`src/rtl/toggle_period_decoder.sv`:
```
// toggle_period_decoder
// Recovers the programmed delay of a rate divider from the spacing between
// edges of its toggling enable. Reports spacing-1, flags a stable rate via
// locked, and flags a stalled input via timeout.
// Optional build macro: SYNC_INPUT_EN adds a two-flop synchronizer on
// toggle_in, for a divider running on an unrelated clock.
module toggle_period_decoder #(
  parameter int WIDTH        = 27,
  parameter int LOCK_MATCHES = 2
) (
  input  logic             clk,
  input  logic             reset_n,
  input  logic             toggle_in,
  input  logic             clear,
  output logic [WIDTH-1:0] delay_out,
  output logic             delay_valid,
  output logic             locked,
  output logic             timeout
);

  typedef enum logic {
    ST_WAIT    = 1'b0,
    ST_MEASURE = 1'b1
  } state_t;

  localparam logic [WIDTH-1:0] CNT_MAX = {WIDTH{1'b1}};
  localparam logic [WIDTH-1:0] CNT_ONE = {{(WIDTH-1){1'b0}}, 1'b1};
  localparam logic [3:0]       LOCK_N  = 4'(LOCK_MATCHES);

  state_t           state_r;
  logic             prev_r;
  logic [WIDTH-1:0] cnt_r;
  logic [3:0]       match_cnt_r;
  logic [WIDTH-1:0] delay_out_r;
  logic             delay_valid_r;
  logic             locked_r;
  logic             timeout_r;

  logic             tin_s;
  logic             edge_s;
  logic [WIDTH-1:0] meas_s;
  logic [3:0]       next_match_s;
  logic             next_locked_s;

`ifdef SYNC_INPUT_EN
  logic sync_q1_r;
  logic sync_q2_r;

  // Two-flop synchronizer for an asynchronous divider enable
  always_ff @(posedge clk or negedge reset_n) begin
    if (!reset_n) begin
      sync_q1_r <= 1'b0;
      sync_q2_r <= 1'b0;
    end else begin
      sync_q1_r <= toggle_in;
      sync_q2_r <= sync_q1_r;
    end
  end

  assign tin_s = sync_q2_r;
`else
  assign tin_s = toggle_in;
`endif

  assign edge_s = tin_s ^ prev_r;

  // Next match count and lock decision for a measurement taken this cycle
  always_comb begin
    meas_s       = cnt_r - CNT_ONE;
    next_match_s = 4'd1;
    if (match_cnt_r == 4'd0) begin
      // first measurement since WAIT: nothing valid to compare against
      next_match_s = 4'd1;
    end else if (meas_s == delay_out_r) begin
      if (match_cnt_r >= LOCK_N) begin
        next_match_s = LOCK_N;
      end else begin
        next_match_s = match_cnt_r + 4'd1;
      end
    end else begin
      next_match_s = 4'd1;
    end
    next_locked_s = (next_match_s >= LOCK_N);
  end

  // Edge history: follows the input every cycle, even during clear
  always_ff @(posedge clk or negedge reset_n) begin
    if (!reset_n) begin
      prev_r <= 1'b0;
    end else begin
      prev_r <= tin_s;
    end
  end

  // Edge spacing counter, restarts at 1 on an edge and saturates at all-ones
  always_ff @(posedge clk or negedge reset_n) begin
    if (!reset_n) begin
      cnt_r <= '0;
    end else if (clear) begin
      cnt_r <= '0;
    end else if (edge_s) begin
      cnt_r <= CNT_ONE;
    end else if (cnt_r != CNT_MAX) begin
      cnt_r <= cnt_r + CNT_ONE;
    end else begin
      cnt_r <= cnt_r;
    end
  end

  // Measurement FSM with registered outputs
  always_ff @(posedge clk or negedge reset_n) begin
    if (!reset_n) begin
      state_r       <= ST_WAIT;
      match_cnt_r   <= 4'd0;
      delay_out_r   <= '0;
      delay_valid_r <= 1'b0;
      locked_r      <= 1'b0;
      timeout_r     <= 1'b0;
    end else if (clear) begin
      // clear also swallows any coincident edge
      state_r       <= ST_WAIT;
      match_cnt_r   <= 4'd0;
      delay_out_r   <= '0;
      delay_valid_r <= 1'b0;
      locked_r      <= 1'b0;
      timeout_r     <= 1'b0;
    end else begin
      delay_valid_r <= 1'b0;
      case (state_r)
        ST_WAIT: begin
          if (edge_s) begin
            state_r   <= ST_MEASURE;
            timeout_r <= 1'b0;
          end else begin
            state_r <= ST_WAIT;
          end
        end
        ST_MEASURE: begin
          if (edge_s) begin
            delay_out_r   <= meas_s;
            delay_valid_r <= 1'b1;
            match_cnt_r   <= next_match_s;
            locked_r      <= next_locked_s;
          end else if (cnt_r == CNT_MAX) begin
            // input stalled: drop lock, keep the last delay visible
            timeout_r   <= 1'b1;
            locked_r    <= 1'b0;
            match_cnt_r <= 4'd0;
            state_r     <= ST_WAIT;
          end else begin
            state_r <= ST_MEASURE;
          end
        end
        default: begin
          state_r     <= ST_WAIT;
          match_cnt_r <= 4'd0;
          locked_r    <= 1'b0;
        end
      endcase
    end
  end

  assign delay_out   = delay_out_r;
  assign delay_valid = delay_valid_r;
  assign locked      = locked_r;
  assign timeout     = timeout_r;

endmodule

```
`config.mk`:
```
export PLATFORM = ihp-sg13g2
export DESIGN_NAME = toggle_period_decoder
export DESIGN_NICKNAME = d
export VERILOG_FILES = /design/src/rtl/toggle_period_decoder.sv
export SDC_FILE = /design/constraint.sdc
export NUM_CORES = 1
export LEC_CHECK = 0
export BUFFER_PORTS_ARGS = -buffer_cell sg13g2_buf_1
export CAP_MARGIN = 20
export CELL_PAD_IN_SITES_DETAIL_PLACEMENT = 1
export CELL_PAD_IN_SITES_GLOBAL_PLACEMENT = 1
export CORE_ASPECT_RATIO = 2
export CORE_MARGIN = 35
export CORE_UTILIZATION = 45
export CTS_CLUSTER_DIAMETER = 50
export DETAILED_ROUTE_END_ITERATION = 6
export GPL_TIMING_DRIVEN = 0
export PLACE_DENSITY_LB_ADDON = 0.1
export RECOVER_POWER = 50
export SKIP_CTS_REPAIR_TIMING = 1
export SLEW_MARGIN = 20
export SYNTH_ARGS = -nofsm -noshare
export SYNTH_HDL_FRONTEND = slang
export SYNTH_SLANG_ARGS = --single-unit
```
`constraint.sdc`:
```
create_clock -name clk -period 2.6 [get_ports clk]
set_clock_uncertainty 0.15 [all_clocks]
set_input_delay 0.26 -clock clk [delete_from_list [all_inputs] [get_ports clk]]
set_output_delay 0.26 -clock clk [all_outputs]
set_load 0.01 [all_outputs]
```
==> run metrics, run 1 <==
multiplexer area fraction after synthesis=1.41%; Final Max Tran Viols=0; Die Y=256 um; XOR/XNOR Fraction of Synth Area=9.37%; vias in the first global route=4,177; Crit path top cell by count=buf_1; final period utilization=95.8%; max-fanout violation count=1; mapped cell area=7740 sq um; number of H-tree levels=4; Horiz. Die Dim=163 um; HP Class=in2reg; initial DRC count=292; DRC=0; Highest Clock Rate=402 MHz; slowest stage delay, CP=0.27 ns; simple-gate portion of the synthesized area=28.4%; failing checks=fanout limit; Compound-Gate Fraction of Synth Area=14.7%; first-pass GRT wire length=32,000 um; CTS Buffer Depth=2; # diodes=0; die area=41,600 sq um; I/O pin count=34; placed cell count=598; Cell Pwr Density=318 nW/um^2; Leak=472 nW; required time of the critical path=2.61 ns; crit-path max FO=8; CP Launch Point=cnt_r[2]; fillers=1,183; Cell Int Power=2.33 mW; Via density=6.92; Area growth, synth to finish=17.8%; core area=16,800 sq um; initial cell density of the core=46.1%; DP Area=8270 sq um; total global routing overflow=0; Crit. End Element=flip-flop; Synth Net Count=529; Global Route Usage Sum=7.13%; R2R Path Start=cnt_r[2]; Comb power frac=10.0%; Routed Antenna Nets=0; Period minus WS final=2.49 ns; TritonCTS Buffers=17; Well Taps=0; final hold vios=0; Routed WL=21,500 um; WL/cell=34.4 um; CTS Sinks=60; maximum VDD drop=4.08 mV; Synth Register Bits=60; Clock transition at path regs=0.03 ns; Yosys top cell area share=38.0%; routed via count=4,333; initial antenna violation count=0; Post-Syn Instances=525; hold path start=clear; PortBufs=32; Critical Path, Cell by Cell=buf_16 -> buf_1 -> or4_2 -> buf_4 -> or3_1 -> buf_2 -> buf_1 -> nor2_2 -> mux2_1 -> a22oi_1 -> nand4_1 -> nand2b_1 -> o21ai_1; Final Cell Area=9120 sq um; RSZ-0062 raised after global routing=false; Slew @ Worst Pin=0.418 ns; Critical Setup Path Class=reg2reg; TritonCTS clock tree=done; clock share of power=44.5%; hpwl dp=17,000 um; switching power=564 uW; Synth Warn #=1; FF-to-FF path depth=13; Worst setup SP type=flip-flop; area leader, netlist=dfrbpq_1; largest family of logic cells by synthesized area=simple AND/OR/NAND/NOR gates; share of layout cells above drive strength 1=9.58%; drt pass-1 iters=4; root buf cell=buf_8; Max-slew headroom=83.3%; status=finished, violations left; final hold slack=0.0497 ns; worst hold path depth=2; Net Sw Frac=19.5%; final std cells w/o fill=626; sequential power share=45.5%; largest net degree at the start of global routing=17; Mapped Avg Cell Area=14.8 sq um; Placer Congestion=0.492; post-synth cell types=38; Max-cap violations=0; final setup fails=0; nets=628; largest cells by area after synthesis=dfrbpq_1 38%, xnor2_1 5.6%, a21oi_1 5.4%, o21ai_1 5.2%, nand2_1 4.7%; Worst-Skew Late Latency=0.30 ns; sequential share of the synthesized area=38.0%; slowest CP cell=or4_2; crit path DAT=2.50 ns; Cell Rows=48
## synth_stat cells
cell type  count
a21o_1        12
a21oi_1       46
a221oi_1       7
a22oi_1        6
and2_1        10
and3_1         2
and4_1         5
buf_1         31
buf_16         2
buf_2         12
buf_4          3
buf_8          4
dfrbpq_1      60
inv_1         13
mux2_1         6
nand2_1       50
nand2_2        1
nand2b_1      22
nand3_1       13
nand3b_1       6
nand4_1       21
nor2_1        32
nor2_2         2
nor2b_1       21
nor2b_2        1
nor3_1         8
nor3_2         3
nor4_1         6
nor4_2         7
o21ai_1       44
or2_1          8
or2_2          1
or3_1          6
or3_2          1
or4_1          2
or4_2          1
xnor2_1       30
xor2_1        20
## per-layer routing
layer	track usage, %	vias up	routed length [um]	share of wire (%)
Metal3	8.42	175	7440	35
Metal5	0	-	0	0
Metal4	0.835	0	1610	7.5
Metal2	20.7	2107	12500	58
Metal1	-	2051	-	-
## worst max-delay path, delay by kind of cell (launching register included)
kind,cells,cell delay (ns)
buffers and inverters,5,0.64
and+or+nand+nor,5,0.95
DFF,1,0.20
muxes,1,0.20
AOI/OAI and AO/OA,2,0.22
## cells in the final DEF (no fill, tap or decap), types with 8 or more instances in the layout
cell type and count:
xnor2_1 30, o21ai_1 44, xor2_1 20, nand2b_1 22, a21oi_1 46, or2_1 8
nor2b_1 21, buf_2 15, dfrbpq_1 60, buf_1 106, inv_1 17, and2_1 10
nand4_1 21, nor3_1 8, nand3_1 13, nand2_1 49, nor2_1 32, buf_16 18
a21o_1 12
## sequential cells by signal, indices dropped and copies added, names as in the netlist
signal       cells
state_r          1
cnt_r           27
prev_r           1
delay_out       27
locked           1
timeout          1
match_cnt_r      1
delay_valid      1
## path summary, 6_finish.rpt
check	endpoint	slack [ns]
max	locked	0.11
min	cnt_r[0]	0.05
max reg2reg	locked	0.11
min reg2reg	delay_out[0]	0.16
max in group asynchronous	cnt_r[0]	1.49
min in group asynchronous	cnt_r[9]	0.22
## metrics by stage
stage	total power [mW]	setup TNS (ns)	utilization, %	setup WS (ns)
2_1_floorplan	1.51	0	-	0.748
3_3_place_gp	1.60	0	47.5	0.261
3_5_place_dp	1.62	-0.00211	49.2	-0.00211
4_1_cts	2.91	-0.0196	53.8	-0.0182
5_1_grt	2.99	0	54.3	0.00573
6_report	2.90	0	54.3	0.110
## final cells by class
type                            count  area [sq um]  area share (%)
Clock buffer                       17           749            8.22
Buffer                             52           562            6.17
Timing Repair Buffer               80           602            6.60
Inverter                           13          70.8           0.776
Clock inverter                      4          21.8           0.239
Sequential cell                    60          2940            32.2
Multi-Input combinational cell    400          4170            45.8
## power groups by stage
stage	clock [mW]	sequential (mW)	combinational, mW
finish	1.29	1.32	0.290
detailed placement	0	1.33	0.287
global placement	0	1.33	0.269
global route	1.35	1.32	0.321
CTS	1.30	1.32	0.290
floorplan	0	1.33	0.177
## cell families after synthesis
logic type	count (synthesis)
AOI/OAI and AO/OA	115
and+or+nand+nor	229
muxes	6
DFF	60
xor gates and xnor gates	50
buffers and inverters	65
No activity file was read; power rests on OpenSTA's default activity.
==> run 2: changes to the inputs <==
Settings changed: PLACE_DENSITY set to 0.79, PLACE_DENSITY_LB_ADDON 0.1 to unset, SKIP_LAST_GASP set to 1.
==> run 2 against run 1 <==
Compared with the run above:
- the run still ends with fanout limit unresolved
- core utilization shrank 0.12 points
- sequential share of layout area grew 0.071 points
- total power is essentially flat
- critical path type unchanged
- largest cell class unchanged
==> run metrics, run 2 (synthesized netlist as in run 1, its figures left out) <==
crit path DAT=2.53 ns; Final Max Tran Viols=0; final std cells w/o fill=623; final hold vios=0; core area=16,800 sq um; Well Taps=0; Placer Congestion=0.494; Core Util, Final=54.1%; crit-path max FO=8; first-pass GRT wire length=31,200 um; # diodes=0; Highest Clock Rate=400 MHz; drt pass-1 iters=4; Leak=478 nW; Max-cap violations=0; failing checks=fanout limit; Worst setup SP type=flip-flop; status=finished, violations left; Routed WL=21,200 um; RSZ-0062 raised after global routing=true; required time of the critical path=2.63 ns; Cell Pwr Density=318 nW/um^2; WL/cell=34.1 um; nets=625; DP Area=8270 sq um; Critical Setup Path Class=reg2reg; placed cell count=598; TritonCTS clock tree=done; Worst-Skew Late Latency=0.30 ns; hpwl dp=16,900 um; final setup fails=0; CTS Buffer Depth=2; Period minus WS final=2.50 ns; initial antenna violation count=0; largest net degree at the start of global routing=17; Die Y=256 um; Global Route Usage Sum=6.94%; routed via count=4,329; number of H-tree levels=4; initial DRC count=353; Area growth, synth to finish=17.5%; share of layout cells above drive strength 1=9.31%; Horiz. Die Dim=163 um; vias in the first global route=4,080; PortBufs=32; CTS Sinks=60; Cell Rows=48; die area=41,600 sq um; root buf cell=buf_8; Clock transition at path regs=0.03 ns; Max-slew headroom=84.9%; most frequent cells in the layout=105 x buf_1, 60 x dfrbpq_1, 49 x nand2_1, 46 x a21oi_1, 44 x o21ai_1; maximum VDD drop=3.80 mV; initial cell density of the core=46.1%; TritonCTS Buffers=17; final period utilization=96.2%; Routed Antenna Nets=0; Final Cell Area=9100 sq um; max-fanout violation count=1; HP Class=in2reg; total global routing overflow=0; I/O pin count=34; Crit. End Element=flip-flop; Slew @ Worst Pin=0.378 ns; DRC=0; commonest non-fill, non-tap cell in the layout=buf_1; Via density=6.95
## run 2: final timing paths
check / slack [ns] / to / cells after the start / startpoint
hold reg to reg: 0.16 / delay_out[0] / 2 / delay_out[0]
setup reg to reg: 0.1 / state_r / 14 / cnt_r[1]
max in group asynchronous: 1.48 / cnt_r[14] / 4 / reset_n
hold / removal: 0.05 / cnt_r[0] / 2 / clear
setup / recovery: 0.1 / state_r / 14 / cnt_r[1]
min in group asynchronous: 0.23 / delay_out[8] / 2 / reset_n
## run 2: metrics by stage
step	setup WS [ns]	power, mW	hold WS [ns]	setup TNS [ns]
after global placement	0.264	1.60	0.144	0
after floorplan	0.748	1.51	0.142	0
final	0.0988	2.90	0.0461	0
after global routing	-0.0293	2.98	0.0333	-0.0463
after detailed placement	0.0217	1.62	0.166	0
after CTS	0.00344	2.91	-0.100	0
## run 2: report_power, final
group | total [mW] | switching (mW) | internal, mW
logic | 0.288 | 0.172 | 0.116
clock network | 1.29 | 0.365 | 0.924
registers | 1.32 | 0.0266 | 1.29
total | 2.90 | 0.563 | 2.33
## run 2: area by class of cell
class / count / area (sq um)
clock buffer: 17 / 749
clock inverter: 4 / 21.8
multi-input combinational: 400 / 4170
inverter: 13 / 70.8
timing repair buffer: 77 / 582
sequential: 60 / 2940
fill: 1154 / 7710
buffer: 52 / 562
## run 2: routing by layer
| layer | up-vias | part of all wire [%] | wire length (um) | GRT usage, % |
|---|---|---|---|---|
| Metal5 | - | 0.014 | 3 | 0 |
| Metal3 | 211 | 34 | 7310 | 8.40 |
| Metal2 | 2066 | 58 | 12300 | 20.3 |
| Metal4 | 2 | 7.9 | 1680 | 0.343 |
| Metal1 | 2050 | - | - | - |
## run 2: critical path, stage by stage, from the launching register on
cell	delay [ns]
dfrbpq_1	0.23
buf_16	0.10
buf_1	0.19
and4_1	0.21
buf_1	0.16
nand4_1	0.15
buf_4	0.12
nor3_2	0.18
and2_1	0.15
buf_1	0.12
inv_1	0.12
buf_2	0.11
buf_1	0.20
a21oi_1	0.14
nor2_1	0.05
==> run 3: changes to the inputs <==
Settings changed: CORE_UTILIZATION 45 to 44, HOLD_SLACK_MARGIN set to 0.12, PLACE_DENSITY 0.79 to 0.81.
Clock period 2.6 ns to 2.3 ns, I/O delays scaled along.
==> run 3 against run 2 <==
Compared with the run above:
- the run still ends with fanout limit unresolved
- combinational power is 22% higher
- global-route usage is essentially flat
- total power rose by 14%
- design area grew 2.2%
- largest power group unchanged
- register-to-register slack worse by 0.05 ns
- critical path type unchanged
- sequential cell count unchanged
- critical endpoint is now locked
- clock power is 12% higher
- count of clock-buffer cells in the layout stayed put
- highest routed layer unchanged
- non-clock buffer count increased by 13
- largest cell class unchanged
- cell count increased by 2.1%
- worst hold slack gained 0.12 ns
==> run metrics, run 3 (synthesized netlist as in run 1, its figures left out) <==
status=finished, violations left; failing checks=fanout limit; Crit Reg-Reg Endpoint=locked; CTS Buffer Depth=2; Cell Pwr Density=354 nW/um^2; I/O pin count=34; Leak=471 nW; Routed Antenna Nets=0; Area growth, synth to finish=20.1%; Placer Congestion=0.489; TritonCTS clock tree=done; nets=638; placed cell count=598; FF-to-FF path depth=12; DRC=0; final std cells w/o fill=636; Slew @ Worst Pin=0.385 ns; Crit path top cell by count=buf_8; largest net degree at the start of global routing=17; fillers=1,188; Well Taps=0; WL/cell=34.1 um; CP Buf/Inv Count=4; Reg area=2940 sq um; root buf cell=buf_8; PortBufs=32; final hold vios=0; CTS Sinks=60; slowest stage delay, CP=0.26 ns; Routed WL=21,700 um; Global Route Usage Sum=6.93%; TritonCTS Buffers=17; HP Class=reg2reg; total global routing overflow=0; Cell Rows=48; worst hold path depth=2; most frequent cells in the layout=108 x buf_1, 58 x dfrbpq_1, 49 x nand2_1, 46 x a21oi_1, 44 x o21ai_1; slowest CP cell=or4_2; final period utilization=97.7%; hpwl dp=16,800 um; core area=17,000 sq um; Critical Path, Cell by Cell=buf_8 -> buf_4 -> or4_2 -> buf_8 -> or3_1 -> buf_8 -> nor2_2 -> mux2_1 -> a22oi_1 -> nand4_1 -> nand2b_1 -> o21ai_1; Max-cap violations=0; Period minus WS final=2.25 ns; Via density=6.91; initial cell density of the core=45.6%; max-fanout violation count=1; die area=42,200 sq um; crit-path max FO=8; end of the worst hold path=delay_out[10]; Crit. End Element=flip-flop; Reg2Reg Setup Slack=0.05 ns; initial DRC count=383; multi-input logic area=4180 sq um; maximum VDD drop=2.61 mV; required time of the critical path=2.30 ns; Die Y=258 um; crit path DAT=2.25 ns; drt pass-1 iters=4; Final Max Tran Viols=0; final setup fails=0; R2R Path Start=cnt_r[3]; RSZ-0062 raised after global routing=true; Worst-Skew Late Latency=0.29 ns; Horiz. Die Dim=164 um; commonest non-fill, non-tap cell in the layout=buf_1; first-pass GRT wire length=31,600 um; Clock transition at path regs=0.03 ns; share of layout cells above drive strength 1=11.2%; number of H-tree levels=4; Largest delay share family, worst path=simple AND/OR/NAND/NOR gates; # diodes=0; routed via count=4,393; hold path start=delay_out[10]; Critical Setup Path Class=reg2reg; initial antenna violation count=0; Worst setup SP type=flip-flop; Core Util, Final=54.8%; vias in the first global route=4,137; Max-slew headroom=84.6%; Highest Clock Rate=445 MHz
==> run 3: worst reg2reg max path, stage by stage (launching register included) <==
cell and delay (ns):
dfrbpq_2 0.18, buf_8 0.07, buf_4 0.09, or4_2 0.26, buf_8 0.10, or3_1 0.20
buf_8 0.11, nor2_2 0.13, mux2_1 0.20, a22oi_1 0.14, nand4_1 0.24, nand2b_1 0.14
o21ai_1 0.11
==> run 3: worst max-delay path by stage <==
stage	start	end	slack, ns	cells after the start
floorplan	cnt_r[2]	match_cnt_r[0]	0.45	11
CTS	cnt_r[2]	locked	-0.31	13
global route	cnt_r[1]	locked	-0.02	10
detailed placement	cnt_r[1]	cnt_r[25]	-0.29	10
global placement	cnt_r[1]	cnt_r[25]	-0.02	9
finish	cnt_r[3]	locked	0.05	12
==> run 3: layer usage <==
metal   wire length (um)  GRT usage [%]  share of wire [%]  up-vias
Metal5                12              0              0.055        -
Metal4              1760          0.615                8.1        2
Metal3              7370           8.22                 34      188
Metal2             12500           20.2                 58     2125
Metal1                 -              -                  -     2078
==> run 3: cell type report <==
cell class,instances,share of cell area [%]
flip-flops and latches,60,31.6
clock inverters,4,0.234
plain buffers,50,6.03
clock buffers,17,8.06
multi-input cells,400,45.0
inverters,13,0.761
repair buffers,92,8.31
==> run 3: through the flow <==
stage / area, sq um / power, mW / hold WS (ns) / setup WS (ns) / TNS [ns]
global route: 9300 / 3.40 / 0.186 / -0.0211 / -0.0319
CTS: 9040 / 3.29 / -0.120 / -0.306 / -4.82
floorplan: 7740 / 1.70 / 0.112 / 0.448 / 0
finish: 9300 / 3.29 / 0.162 / 0.0518 / 0
detailed placement: 8270 / 1.83 / 0.158 / -0.285 / -4.11
global placement: 7980 / 1.81 / 0.141 / -0.0239 / -0.0239
==> run 3: report_power, final <==
part	switching (mW)	total, mW	internal (mW)
logic	0.203	0.352	0.148
registers	0.0306	1.49	1.46
clock network	0.405	1.45	1.04
